--- src/rtl/mc_ctrl_fsm_hs_pkg.sv ---
// Shared definitions for the handshaked multicycle control FSM.
//   state_t  : state encoding (also exported on state_o for debug)
//   SRC*/RES*: datapath mux-select constants
//   ctrl_t   : 13-bit control bundle, field order
//              {NextPC, Branch, MemW, RegW, IRWrite, AdrSrc,
//               ResultSrc[1:0], ALUSrcA[1:0], ALUSrcB[1:0], ALUOp}
package mc_ctrl_fsm_hs_pkg;

    typedef enum logic [3:0] {
        S_FETCH    = 4'd0,
        S_DECODE   = 4'd1,
        S_MEMADR   = 4'd2,
        S_MEMRD    = 4'd3,
        S_MEMWB    = 4'd4,
        S_MEMWR    = 4'd5,
        S_EXECUTER = 4'd6,
        S_EXECUTEI = 4'd7,
        S_ALUWB    = 4'd8,
        S_BRANCH   = 4'd9,
        S_FAULT    = 4'd10
    } state_t;

    localparam logic [1:0] SRCA_RN    = 2'b00;
    localparam logic [1:0] SRCA_PC    = 2'b01;
    localparam logic [1:0] SRCB_RM    = 2'b00;
    localparam logic [1:0] SRCB_IMM   = 2'b01;
    localparam logic [1:0] SRCB_4     = 2'b10;
    localparam logic [1:0] RES_ALUOUT = 2'b00;
    localparam logic [1:0] RES_DATA   = 2'b01;
    localparam logic [1:0] RES_ALURES = 2'b10;

    typedef struct packed {
        logic       NextPC;
        logic       Branch;
        logic       MemW;
        logic       RegW;
        logic       IRWrite;
        logic       AdrSrc;
        logic [1:0] ResultSrc;
        logic [1:0] ALUSrcA;
        logic [1:0] ALUSrcB;
        logic       ALUOp;
    } ctrl_t;

    // States that hold a memory access open and may stall on mem_ready.
    function automatic logic is_wait_state(input state_t s);
        return (s == S_FETCH) || (s == S_MEMRD) || (s == S_MEMWR);
    endfunction

endpackage

--- src/rtl/mc_ctrl_fsm_hs_wait_timer.sv ---
// Saturating wait-state counter with timeout compare.
//   clk, rst   : clock, async active-high reset
//   i_active   : FSM is in a wait-capable state
//   i_ready    : memory completes the access this cycle
//   o_expired  : counter has reached TIMEOUT (never set when TIMEOUT=0)
// The counter clears whenever it is not counting, which covers every state
// change: the FSM only stays put in a wait state while ready is low and the
// timeout has not expired.
module mc_wait_timer #(
    parameter int TIMEOUT = 15,
    parameter int CNT_W   = 4
) (
    input  logic clk,
    input  logic rst,
    input  logic i_active,
    input  logic i_ready,
    output logic o_expired
);
    localparam logic [CNT_W-1:0] LIM     = CNT_W'(TIMEOUT);
    localparam logic [CNT_W-1:0] CNT_MAX = '1;

    logic [CNT_W-1:0] r_cnt;
    logic             w_count;

    assign o_expired = (TIMEOUT != 0) && (r_cnt == LIM);
    // An expired, not-ready cycle is the last one before FAULT, so it clears.
    assign w_count   = i_active && !i_ready && !o_expired;

    always_ff @(posedge clk or posedge rst) begin
        if (rst)
            r_cnt <= '0;
        else if (w_count)
            r_cnt <= (r_cnt == CNT_MAX) ? r_cnt : r_cnt + 1'b1;
        else
            r_cnt <= '0;
    end
endmodule

--- src/rtl/mc_ctrl_fsm_hs.sv ---
// Multicycle main control FSM with memory request/ready handshake,
// wait-state timeout into a sticky FAULT state, and write-back suppression
// for flag-only ALU ops (TST/TEQ/CMP/CMN).
//   clk, reset      : clock, async active-high reset (to FETCH)
//   Op, Funct       : instruction fields (Funct[5]=I, [4:1]=cmd, [0]=S/L)
//   mem_ready       : memory completes the current access this cycle
//   MemReq..ALUOp   : datapath mux selects and enables (combinational)
//   fault           : high while in FAULT
//   state_o         : current state, debug
// TIMEOUT=0 disables the timeout; 2**CNT_W must exceed TIMEOUT.
module mc_ctrl_fsm_hs
    import mc_ctrl_fsm_hs_pkg::*;
#(
    parameter int TIMEOUT = 15,
    parameter int CNT_W   = 4
) (
    input  logic       clk,
    input  logic       reset,
    input  logic [1:0] Op,
    input  logic [5:0] Funct,
    input  logic       mem_ready,
    output logic       MemReq,
    output logic       IRWrite,
    output logic       AdrSrc,
    output logic [1:0] ALUSrcA,
    output logic [1:0] ALUSrcB,
    output logic [1:0] ResultSrc,
    output logic       NextPC,
    output logic       RegW,
    output logic       MemW,
    output logic       Branch,
    output logic       ALUOp,
    output logic       fault,
    output logic [3:0] state_o
);
    state_t r_state;
    state_t w_next;
    ctrl_t  w_ctrl;
    logic   w_memreq;
    logic   w_expired;
    logic   w_unused_funct;

    // cmd bits [2:1] do not affect sequencing.
    assign w_unused_funct = ^Funct[2:1];

    mc_wait_timer #(
        .TIMEOUT (TIMEOUT),
        .CNT_W   (CNT_W)
    ) u_wait_timer (
        .clk       (clk),
        .rst       (reset),
        .i_active  (is_wait_state(r_state)),
        .i_ready   (mem_ready),
        .o_expired (w_expired)
    );

    always_ff @(posedge clk or posedge reset) begin
        if (reset)
            r_state <= S_FETCH;
        else
            r_state <= w_next;
    end

    // Next state. Completion wins over timeout in the same cycle.
    always_comb begin
        w_next = r_state;
        unique case (r_state)
            S_FETCH: begin
                if (mem_ready)      w_next = S_DECODE;
                else if (w_expired) w_next = S_FAULT;
            end
            S_DECODE: begin
                unique case (Op)
                    2'b00:   w_next = Funct[5] ? S_EXECUTEI : S_EXECUTER;
                    2'b01:   w_next = S_MEMADR;
                    2'b10:   w_next = S_BRANCH;
                    default: w_next = S_FETCH;   // undefined: treated as no-op
                endcase
            end
            S_EXECUTER, S_EXECUTEI: w_next = S_ALUWB;
            S_MEMADR: w_next = Funct[0] ? S_MEMRD : S_MEMWR;
            S_MEMRD: begin
                if (mem_ready)      w_next = S_MEMWB;
                else if (w_expired) w_next = S_FAULT;
            end
            S_MEMWR: begin
                if (mem_ready)      w_next = S_FETCH;
                else if (w_expired) w_next = S_FAULT;
            end
            S_MEMWB, S_ALUWB, S_BRANCH: w_next = S_FETCH;
            S_FAULT: w_next = S_FAULT;
            default: w_next = S_FETCH;
        endcase
    end

    // Outputs. Enables tied to mem_ready fire only on the completing cycle.
    always_comb begin
        w_ctrl   = '0;
        w_memreq = 1'b0;
        unique case (r_state)
            S_FETCH: begin
                w_memreq         = 1'b1;
                w_ctrl.ALUSrcA   = SRCA_PC;
                w_ctrl.ALUSrcB   = SRCB_4;
                w_ctrl.ResultSrc = RES_ALURES;
                w_ctrl.IRWrite   = mem_ready;
                w_ctrl.NextPC    = mem_ready;
            end
            S_DECODE: begin
                w_ctrl.ALUSrcA   = SRCA_PC;
                w_ctrl.ALUSrcB   = SRCB_4;
                w_ctrl.ResultSrc = RES_ALURES;
            end
            S_EXECUTER: begin
                w_ctrl.ALUSrcA = SRCA_RN;
                w_ctrl.ALUSrcB = SRCB_RM;
                w_ctrl.ALUOp   = 1'b1;
            end
            S_EXECUTEI: begin
                w_ctrl.ALUSrcA = SRCA_RN;
                w_ctrl.ALUSrcB = SRCB_IMM;
                w_ctrl.ALUOp   = 1'b1;
            end
            S_ALUWB: begin
                w_ctrl.ResultSrc = RES_ALUOUT;
                // cmd 10xx = TST/TEQ/CMP/CMN: flags only, no write-back
                w_ctrl.RegW      = (Funct[4:3] != 2'b10);
            end
            S_MEMADR: begin
                w_ctrl.ALUSrcA = SRCA_RN;
                w_ctrl.ALUSrcB = SRCB_IMM;
            end
            S_MEMRD: begin
                w_memreq      = 1'b1;
                w_ctrl.AdrSrc = 1'b1;
            end
            S_MEMWB: begin
                w_ctrl.ResultSrc = RES_DATA;
                w_ctrl.RegW      = 1'b1;
            end
            S_MEMWR: begin
                w_memreq      = 1'b1;
                w_ctrl.AdrSrc = 1'b1;
                w_ctrl.MemW   = mem_ready;
            end
            S_BRANCH: begin
                w_ctrl.ALUSrcA   = SRCA_RN;
                w_ctrl.ALUSrcB   = SRCB_IMM;
                w_ctrl.ResultSrc = RES_ALURES;
                w_ctrl.Branch    = 1'b1;
            end
            default: ;   // FAULT and unused encodings: everything off
        endcase
    end

    assign MemReq    = w_memreq;
    assign IRWrite   = w_ctrl.IRWrite;
    assign AdrSrc    = w_ctrl.AdrSrc;
    assign ALUSrcA   = w_ctrl.ALUSrcA;
    assign ALUSrcB   = w_ctrl.ALUSrcB;
    assign ResultSrc = w_ctrl.ResultSrc;
    assign NextPC    = w_ctrl.NextPC;
    assign RegW      = w_ctrl.RegW;
    assign MemW      = w_ctrl.MemW;
    assign Branch    = w_ctrl.Branch;
    assign ALUOp     = w_ctrl.ALUOp;
    assign fault     = (r_state == S_FAULT);
    assign state_o   = r_state;
endmodule

--- config.mk ---
export PLATFORM = asap7
export DESIGN_NAME = mc_ctrl_fsm_hs
export DESIGN_NICKNAME = d
export VERILOG_FILES = /design/src/rtl/mc_ctrl_fsm_hs_pkg.sv /design/src/rtl/mc_ctrl_fsm_hs_wait_timer.sv /design/src/rtl/mc_ctrl_fsm_hs.sv
export SDC_FILE = /design/constraint.sdc
export NUM_CORES = 1
export LEC_CHECK = 0
export BUFFER_PORTS_ARGS = -buffer_cell BUFx3_ASAP7_75t_R
export CORE_MARGIN = 1
export CORE_UTILIZATION = 40
export CORNER = TC
export CTS_CLUSTER_SIZE = 10
export DETAILED_ROUTE_END_ITERATION = 6
export HOLD_SLACK_MARGIN = 8.0
export PLACE_DENSITY = 0.77
export SLEW_MARGIN = 0
export SYNTH_ARGS = -nofsm -noshare
export SYNTH_HDL_FRONTEND = slang
export SYNTH_SLANG_ARGS = --single-unit
--- constraint.sdc ---
# times in ps, capacitances in fF
create_clock -name clk -period 330 [get_ports clk]
set_input_delay 16.5 -clock clk [delete_from_list [all_inputs] [get_ports clk]]
set_output_delay 16.5 -clock clk [all_outputs]
set_load 5 [all_outputs]
# After elaboration in Yosys (flattened, before gate mapping)
# Cells that the tools add are included.
# classes
reduce_logical	14
n_eq_ne	15
add_sub_neg	1
muxes	19
# ops
operator	n
$pmux 4 s7	1
$mux 4	6
$eq 4x3->1 const B	4
$eq 4x4->1 const B	4
$pmux 4 s3	1
$reduce_or 3->1	3
$eq 4x2->1 const B	2
$mux 1	7
$pmux 3 s2	1
$reduce_or 2->1	3
$add 4x1->4 const B	1
$eq 4x1->1 const B	1
$logic_not 4->1	1
$ne 2x2->1 const B	2
$pmux 2 s2	1
$mux 3	1
$eq 2x1->1 const B	1
$eq 2x2->1 const B	1
$logic_and 1x1->1	2
$logic_not 1->1	2
$logic_not 2->1	1
$logic_or 1x1->1	2
$pmux 1 s2	1
# word_totals
ff_bits	8
out_inout_bits	19
input_bits	11
word_cells	51

# Logic depth before layout (Yosys ltp)
# Gate-level depths: netlist (run 1).
# depth
depth_word	6
mapped_depth	5
mapped_depth_nobuf	4

# Modules after synthesis
# From an unflattened synthesis (run 1), not the netlist that was laid out.
# unflattened
cells_unflattened	78
hier_area_um2	9.390
# by_module_without_submodules
mod	seq_area_each_um2	instances	cells_per_inst	area_per_inst_um2
mc_ctrl_fsm_hs	1.516	1	61	6.634
mc_wait_timer	1.516	1	17	2.756

# Least setup slack after synthesis (run 1)
# OpenSTA, ideal clock, no wires.
# synth_timing
path_kind	register to output
start	reg r_state[3] (netlist: state_o[3])
end	out NextPC
path_stages_with_launch	6
slack_ps	87.0
t_arrival_ps	226.5
path_buffers	3
cell_sequence	DFFASRHQNx1 > BUFx4f > AND3x1 > BUFx2 > AND3x1 > BUFx2
# synth_between
elab_chain_len	2
# synth_rtl
item	line	rtl
from (decl)	mc_ctrl_fsm_hs.sv:36	state_t r_state;
from (signal assigned)	mc_ctrl_fsm_hs.sv:61	r_state <= w_next;
$logic_not 4->1	--	
$mux 1	--	
to (decl)	mc_ctrl_fsm_hs.sv:28	output logic NextPC,
# No other way between the ends.

# Final worst setup path (run 1)
# layout_timing
start	reg r_state[1] (netlist: state_o[1])
end	out MemReq
# layout_between
elab_chain_len	3
elab_cells_between_ends	5
# layout_rtl
item	line	rtl
$eq 4x2->1, or another cell as far along	mc_ctrl_fsm_hs.sv:100	unique case (r_state)
$reduce_or 3->1 (no source line) (*)	--	
$mux 1 (*)	mc_ctrl_fsm_hs.sv:100	
to (decl)	mc_ctrl_fsm_hs.sv:22	output logic MemReq,
# Every way passes the cells marked *; elsewhere a longest branch is shown, timed or not.

==> impl_metrics.ini, run 1 <==
[run_status]
outcome = finished, final reports clean

[sta]
fin_crit_sh_pct = 82.1
fmax_mhz = 3690
worst_slew_pin_slew_ps = 98.1
setup_viol = 0
period_minus_slack_ps = 271
hold_viol_final = 0
maxSlewHeadroom_pct = 69.3
finalClockSkew_ps = 2.26
timing.final.ws_setup_ps = 59.0
drv_slew = 0
fin_hold_ws_ps = 13.0
rsz0062_at_grt = false
fin_tns_setup_ps = 0

[grt]
grt.total_usage_pct = 5.19
grt_first_pass_wirelength_um = 330
gr-total-overflow = 0
grt_max_degree = 11
grt_pass1_vias = 784

[detailed_routing]
via_per_inst = 5.80
top_layer = M5
wl_m2_um = 62
drc = 0
drt_iter0_markers = 47
first_pass_iters = 3
final_antenna_net_count = 0
routedWlPerCell_um = 1.44
vias = 823
m3_length_um = 109
m4_length_um = 19
routed_wl_um = 205

[placement]
dpl.hpwl_um = 166
place.gp.congestion = 0.499
portBuffers = 26
pre_cts_ws_ps = 84.8

[critical_path]
cp-end-kind = primary output
cp.required_ps = 314
path_max_fanout = 10
startpoint_type = register
cp.arrival_ps = 255
crit_type = reg -> out

[finish]
n_fill_cell = 132
final_util_pct = 57.1
regArea_um2 = 3.03
nets = 121
drive_gt1_share_pct = 51.9
multi_input_area_um2 = 5.10
area_growth_pct = 33.2
antenna_cells = 0

[floorplan]
core_um2 = 22.3
die_w_um = 6.89
start_util_pct = 42.9
row_count = 17
die-area_um2 = 47.5
fp.dieH_um = 6.89
pin_count = 30

[power]
power_mw = 0.302
ir_worst_vdd_mv = 7.39
power.density_nw_per_um2 = 23700
p_leak_nw = 10.6

[synthesis]
syn_inst = 77
synth.avg_cell_area_um2 = 0.124
synth-seq-area-share_pct = 31.7
synth_area_leaders = DFFASRHQNx1 (32%), AND2x2 (8.2%), AND3x1 (6.4%)
synth_common_cells = AND2x2 (9), DFFASRHQNx1 (8), AND3x1 (7)
synth.top_cell.area_share_pct = 31.7
syn_area_um2 = 9.56
synth_warnings = 1
synth_top_area_cell = DFFASRHQNx1
post-synth-top-count-cell = AND2x2
synth-async-reset-ratio_pct = 100
synthDistinctLibCells = 28
ys_seq_elements = 8
ys.flop_type = DFFASRHQNx1

[clock_tree]
cts_root_buffer = BUFx2
cts_tree = done
post_cts_resized = 0
numCtsBuffers = 3
clock-sinks = 8
clock_path_buffers = 2
path_clk_slew_ps = 15
cts_setup_buffers = 0
postCtsHoldBufs = 2
clock_latency_ps = 37
htreeDepth = 1

[worst_hold_path]
hp-class = in -> reg

[run]
maxCapViolCount = 0
==> final cells by class <==
type                            count  area share [%]
Sequential cell                     8            23.8
Clock buffer                        3            1.72
Tap cell                           34            7.78
Multi-Input combinational cell     50            40.0
Inverter                            9            3.89
Timing Repair Buffer               29            19.7
Tie cell                            9            3.09
==> path summary, 6_finish.rpt <==
kind / cells past startpoint / from / end / slack (ps)
min: 3 / Funct[0] / state_o[2] / 13
min in group asynchronous: 4 / reset / state_o[2] / 23
max in group asynchronous: 4 / reset / u_wait_timer.r_cnt[0] / 289
max: 4 / state_o[1] / MemReq / 59
min reg2reg: 2 / u_wait_timer.r_cnt[3] / u_wait_timer.r_cnt[3] / 72
max reg2reg: 4 / state_o[2] / state_o[0] / 81
==> sequential cells by signal, indices dropped and copies added, names as in the netlist <==
register / flops
state_o: 4
u_wait_timer.r_cnt: 4
==> cells by family (layout without fill, tap and decap cells) <==
group | Yosys count | in the layout | synth area share [%]
compound gates | 15 | 15 | 17.4
other cells | 2 | 9 | 0.915
simple gates | 32 | 32 | 30.8
buf+inv | 17 | 41 | 14.0
flops | 8 | 8 | 31.7
xor+xnor | 3 | 3 | 5.18
==> worst max-delay path: stages (launching register included) <==
cell and delay (ps):
DFFASRHQNx1 96, XOR2x2 51, AND3x1 28, AO21x1 18
BUFx3 23
==> layer usage <==
layer  GRT usage, %  up-vias
M1                -      313
M2             10.3      423
M3             10.3       65
M4             1.46       22
M5             3.33        0
M6                0        0
M7                0        -
==> stage by stage <==
stage / area, um2 / instances
floorplan: 9.87 / 84
global placement: 12.4 / 137
detailed placement: 12.4 / 137
CTS: 12.7 / 142
global route: 12.7 / 142
finish: 12.7 / 142
==> power by group <==
group	switching [mW]	leakage, nW	total, mW	internal, mW
Sequential	0.0208	1.21	0.0563	0.0356
Combinational	0.123	9.21	0.227	0.104
Clock	0.00902	0.205	0.0183	0.00928
==> layout by cell type (no fill, tap or decap) <==
master | synthesis | final
INVx1 | 6 | 6
OR2x2 | 1 | 1
BUFx2 | 4 | 5
DFFASRHQNx1 | 8 | 8
TIEHIx1 | 1 | 8
AO32x1 | 1 | 1
OAI21x1 | 2 | 2
XOR2x2 | 2 | 2
INVx4 | 2 | 2
AO21x2 | 1 | 1
AND2x2 | 9 | 9
AO21x1 | 4 | 4
AND3x2 | 2 | 2
AND4x1 | 5 | 5
AO221x2 | 1 | 1
AND3x1 | 7 | 7
AND5x1 | 1 | 1
BUFx3 | 0 | 27
NAND2x1 | 4 | 4
OR4x1 | 1 | 1
XNOR2x1 | 1 | 1
OA211x2 | 3 | 3
OR3x1 | 2 | 2
OA21x2 | 2 | 2
INVx2 | 1 | 1
AO221x1 | 1 | 1
TIELOx1 | 1 | 1
No activity file was read; power rests on OpenSTA's default activity.
==> run 2, diff against run 1 <==
- ABC_AREA: default -> 1
- CORE_ASPECT_RATIO: default -> 1.5
- PLACE_DENSITY: 0.77 -> 0.78
- clock period: 330 -> 230 ps (I/O delays scaled with it)
==> run 2 against run 1 <==
  * Global-route usage rose by 0.89 points
  * Via count rose by 11%
  * The flow now finishes with violations (setup timing)
  * Non-clock buffer count rose by 25
  * Highest routed layer unchanged
  * Clock skew fell by 0.32 ps
==> impl_metrics.ini, run 2 <==
[finish]
nets = 163
final_area_um2 = 17.2
area_growth_pct = 54.8
final_common_cell = BUFx3
multi_input_area_um2 = 6.62
antenna_cells = 0
n_fill_cell = 141
regArea_um2 = 3.03
final_cell_mix = BUFx3 (47), NOR2x1 (18), INVx1 (12)
drive_gt1_share_pct = 52.7
fin_cells = 196

[sta]
fmax_mhz = 4120
timing.final.ws_setup_ps = -12.7
fin_crit_sh_pct = 106
fin_hold_ws_ps = 12.9
rsz0062_at_grt = true
maxSlewHeadroom_pct = 78.7
finalClockSkew_ps = 1.94
hold_viol_final = 0
drv_slew = 0
worst_slew_pin_slew_ps = 68.3
period_minus_slack_ps = 243
setup_viol = 6

[run_status]
violations = setup timing
outcome = complete, but fails checks

[floorplan]
core_um2 = 26.5
pin_count = 30
row_count = 23
die-area_um2 = 53.4
die_w_um = 6.31
start_util_pct = 42.0
fp.dieH_um = 8.46

[detailed_routing]
routed_wl_um = 245
via_per_inst = 4.65
drc = 0
m4_length_um = 14
m3_length_um = 137
drt_iter0_markers = 10
routedWlPerCell_um = 1.25
final_antenna_net_count = 0
wl_m2_um = 80
vias = 911
first_pass_iters = 2

[critical_path]
crit_top_cell = BUFx3
reg2reg_slack_ps = 2
reg2reg_from = state_o[3]
cp.arrival_ps = 231
startpoint_type = register
path_cells = BUFx3 > INVx4 > NOR2x2 > NAND2x2 > BUFx3 > NOR2x1 > BUFx3
path_max_fanout = 4
cp.required_ps = 219
cp_slowest_cell = DFFASRHQNx1
cpPeakStageDelay_ps = 65
crit_type = reg -> out
timing.rr.end = state_o[2]
cp-end-kind = primary output
reg2regPathDepth = 9

[worst_hold_path]
worst_hold_path.endpoint = state_o[2]
hp-class = in -> reg
worstHoldStart = Funct[0]
hold_depth = 4

[clock_tree]
htreeDepth = 1
path_clk_slew_ps = 15
clock_path_buffers = 2
clock-sinks = 8
numCtsBuffers = 3
cts_tree = done
cts_root_buffer = BUFx2
clock_latency_ps = 37

[power]
switching_share_pct = 50.6
power.density_nw_per_um2 = 32200
p_int_mw = 0.274
clockPowerShare_pct = 4.7
p_leak_nw = 15.8
pwr-share-comb_pct = 84.2
ir_worst_vdd_mv = 16.1
power_frac_seq_pct = 11.0
p_sw_mw = 0.281

[grt]
gr-total-overflow = 0
grt_pass1_vias = 937
grt_max_degree = 9
grt_first_pass_wirelength_um = 401
grt.total_usage_pct = 6.08

[synthesis]
synth_warnings = 1
synth.top_cell.area_share_pct = 27.2
syn_area_um2 = 11.1
synth_area_leaders = DFFASRHQNx1 (27%), NOR2x1 (15%), AND2x2 (5.5%)
synth_common_cells = NOR2x1 (19), INVx1 (12), DFFASRHQNx1 (8)
post-synth-top-count-cell = NOR2x1
ys_seq_elements = 8
synthDistinctLibCells = 26
ys.flop_type = DFFASRHQNx1
synth.avg_cell_area_um2 = 0.121
synth-async-reset-ratio_pct = 100
synth_top_area_cell = DFFASRHQNx1
syn_inst = 92
synth-seq-area-share_pct = 27.2

[placement]
dpl.hpwl_um = 184
dp.cells = 173
place.gp.congestion = 0.482
portBuffers = 26
pre_cts_ws_ps = 2.38
placed_cell_area_um2 = 15.0

[run]
maxCapViolCount = 0
-- run 2: cell types whose count changed in the layout (fill, tap and decap cells not counted), sizes merged, moves of 4 or more --
cell,delta
INV,+5
AND3,-5
AND4,-5
NAND2,+4
NOR2,+21
BUF,+25
-- run 2: through the flow --
stage | total power, mW | setup TNS [ps] | util, %
after floorplan | 0.364 | -3.99 | -
after global placement | 0.456 | 0 | 56.8
after detailed placement | 0.459 | 0 | 56.8
after CTS | 0.546 | -48.9 | 64.4
after global routing | 0.576 | -152 | 65.1
final | 0.555 | -46.9 | 65.1
-- run 2: power groups by stage --
stage / sequential (mW) / combinational [mW] / clock, mW
after floorplan: 0.0628 / 0.301 / 0
after global placement: 0.0688 / 0.387 / 0
after detailed placement: 0.0693 / 0.390 / 0
after CTS: 0.0610 / 0.457 / 0.0272
after global routing: 0.0622 / 0.485 / 0.0283
final: 0.0612 / 0.467 / 0.0263
-- run 2: logic make-up (layout without fill, tap and decap cells) --
group / Yosys count / count (layout) / share of synthesized area [%]
simple gates: 44 / 44 / 38.6
buf+inv: 20 / 71 / 14.1
compound gates: 16 / 16 / 16.4
flops: 8 / 8 / 27.2
other cells: 2 / 9 / 0.785
xor+xnor: 2 / 2 / 2.88
-- run 2: worst max-delay path: cells and delay by family (launching register included) --
kind                   cells  cell delay [ps]
AND/OR/NAND/NOR            3               42
flip-flops                 1               65
buffers and inverters      4               85
-- run 2: how the worst max path moves through the flow --
| stage | from | endpoint | cells past startpoint |
|---|---|---|---|
| 4_1_cts | state_o[3] | MemReq | 7 |
| 2_1_floorplan | state_o[1] | state_o[1] | 7 |
| 3_3_place_gp | state_o[0] | state_o[1] | 5 |
| 3_5_place_dp | state_o[0] | u_wait_timer.r_cnt[0] | 5 |
| 6_report | state_o[3] | MemW | 7 |
| 5_1_grt | state_o[3] | MemReq | 7 |
-- run 2: per-layer routing --
metal	part of all wire (%)	vias up	track usage (%)
M3	56	37	13.9
M4	5.7	14	1.70
M1	-	387	-
M7	0	-	0
M6	0	0	0
M5	4.9	0	3.10
M2	33	473	10.7
-- run 2: repair_timing --
| action | in CTS | in global routing |
|---|---|---|
| endpoints found under the setup margin | 12 | 16 |
| hold buffers | 4 | 0 |
| resized for setup | 5 | 0 |
| pin swaps | 4 | 8 |
| setup buffers | 14 | 2 |
| endpoints found under the hold margin | 10 | 0 |
-- run 2: layout make-up --
class,count,share of cell area [%]
clock buffers,3,1.27
inverters,14,4.65
multi-input cells,62,38.4
flip-flops and latches,8,17.6
well taps,46,7.78
tie cells,9,2.28
repair buffers,54,28.1
==> run 3, diff against run 2 <==
==> constraint.sdc (replaced) <==
# times in ps, capacitances in fF
create_clock -name clk -period 230 [get_ports clk]
set_input_delay 46 -clock clk [delete_from_list [all_inputs] [get_ports clk]]
set_output_delay 46 -clock clk [all_outputs]
set_load 5 [all_outputs]
==> run 3 against run 2 <==
  * The flow still finishes with violations (setup timing)
  * First-iteration DRC count up 80%
  * Sequential share of layout area down 1.8 points
  * Largest cell class unchanged
  * Worst setup slack got worse by 31 ps
  * Cell area up 12%
==> impl_metrics.ini, run 3 (same netlist as run 2, synthesis figures left out) <==
[grt]
busiest_layer = M3
m4_usage_pct = 1.85
grt_max_degree = 9
m2_usage_pct = 11.0
grt.total_usage_pct = 6.25
grt_pass1_vias = 959
use_m3_pct = 15.2
gr-total-overflow = 0
grt_first_pass_wirelength_um = 429

[placement]
pre_cts_ws_ps = -19.5
dpl.hpwl_um = 193
place.gp.congestion = 0.489
portBuffers = 26
placed_cell_area_um2 = 15.9

[clock_tree]
numCtsBuffers = 3
clock_path_buffers = 2
path_clk_slew_ps = 15
htreeDepth = 1
cts_tree = done
clock-sinks = 8
postCtsHoldBufs = 0
clock_latency_ps = 37
cts_root_buffer = BUFx2

[run]
maxCapViolCount = 0

[critical_path]
startpoint_type = register
cp-end-kind = primary output
cp.required_ps = 184
path_max_fanout = 5
reg2reg_from = state_o[2]
reg2regPathDepth = 7
crit_type = reg -> out
reg2reg_slack_ps = -7
timing.rr.end = state_o[1]
cp.arrival_ps = 227

[floorplan]
core_um2 = 26.5
pin_count = 30
row_count = 23
fp.dieH_um = 8.46
start_util_pct = 42.0
die_w_um = 6.31
die-area_um2 = 53.4

[sta]
fin_hold_ws_ps = 19.2
period_minus_slack_ps = 273
setup_viol = 19
fmax_mhz = 3660
rsz0062_at_grt = true
hold_viol_final = 0
drv_slew = 0
maxSlewHeadroom_pct = 78.1
worst_slew_pin_slew_ps = 69.9
timing.final.ws_setup_ps = -43.3
fin_crit_sh_pct = 119
finalClockSkew_ps = 1.87

[finish]
n_fill_cell = 129
final_common_cell = BUFx3
final_util_pct = 72.6
area_growth_pct = 72.8
drive_gt1_share_pct = 59.7
final_area_um2 = 19.2
final_cell_mix = BUFx3 (39), BUFx6f (19), NOR2x1 (17)
antenna_cells = 0
nets = 167
multi_input_area_um2 = 7.23
regArea_um2 = 3.03

[detailed_routing]
first_pass_iters = 2
final_antenna_net_count = 0
drt_iter0_markers = 18
via_per_inst = 4.88
routedWlPerCell_um = 1.34
routed_wl_um = 268
drc = 0
vias = 976

[power]
p_sw_mw = 0.317
power.density_nw_per_um2 = 35600
pwr-share-comb_pct = 87.2
p_int_mw = 0.367
power_frac_seq_pct = 8.9
power_mw = 0.685
ir_worst_vdd_mv = 16.1
switching_share_pct = 46.3
clockPowerShare_pct = 3.8
p_leak_nw = 19.9

[run_status]
violations = setup timing
outcome = complete, but fails checks

[worst_hold_path]
hp-class = in -> async
==> run 3: cell type report <==
| class | instances | share of cell area (%) |
|---|---|---|
| repair buffers | 58 | 32.1 |
| flip-flops and latches | 8 | 15.8 |
| well taps | 46 | 6.97 |
| tie cells | 9 | 2.05 |
| clock buffers | 3 | 1.14 |
| multi-input cells | 62 | 37.6 |
| inverters | 14 | 4.39 |
==> run 3: critical path, cell delays in order, from the launching register on <==
cell	delay [ps]
DFFASRHQNx1	60
BUFx6f	28
AND2x2	28
AND2x2	24
AO21x2	25
BUFx3	23
==> run 3: power by group through the flow <==
stage / registers [mW] / clock network (mW) / logic, mW
finish: 0.0613 / 0.0263 / 0.597
global route: 0.0618 / 0.0277 / 0.616
CTS: 0.0608 / 0.0266 / 0.549
detailed placement: 0.0711 / 0 / 0.430
global placement: 0.0700 / 0 / 0.427
floorplan: 0.0638 / 0 / 0.309
==> run 3: stage by stage <==
step / setup TNS [ps] / cells
floorplan: -44.4 / 99
global placement: -96.5 / 181
detailed placement: -148 / 181
CTS: -448 / 195
global route: -611 / 200
finish: -485 / 200
==> run 3: how the worst max path moves through the flow <==
| stage | end | startpoint | slack [ps] | depth (start not counted) |
|---|---|---|---|---|
| 6_report | RegW | state_o[1] | -43 | 5 |
| 5_1_grt | MemReq | state_o[1] | -48 | 7 |
| 4_1_cts | MemReq | state_o[1] | -43 | 7 |
| 3_5_place_dp | MemReq | state_o[0] | -19 | 5 |
| 3_3_place_gp | MemReq | state_o[0] | -16 | 5 |
| 2_1_floorplan | MemReq | state_o[1] | -14 | 6 |
==> run 3: what timing repair did <==
action / in CTS / in global routing
gates resized for setup: 31 / 10
pin swaps: 6 / 6
setup buffers: 11 / 6
endpoints found under the setup margin: 21 / 23
==> run 3: routing by layer <==
metal	up-vias	part of all wire, %	wire (um)
M5	0	3.0	8
M7	-	0	0
M1	395	-	-
M2	519	32	85
M3	50	58	155
M4	12	7.1	19
M6	0	0	0
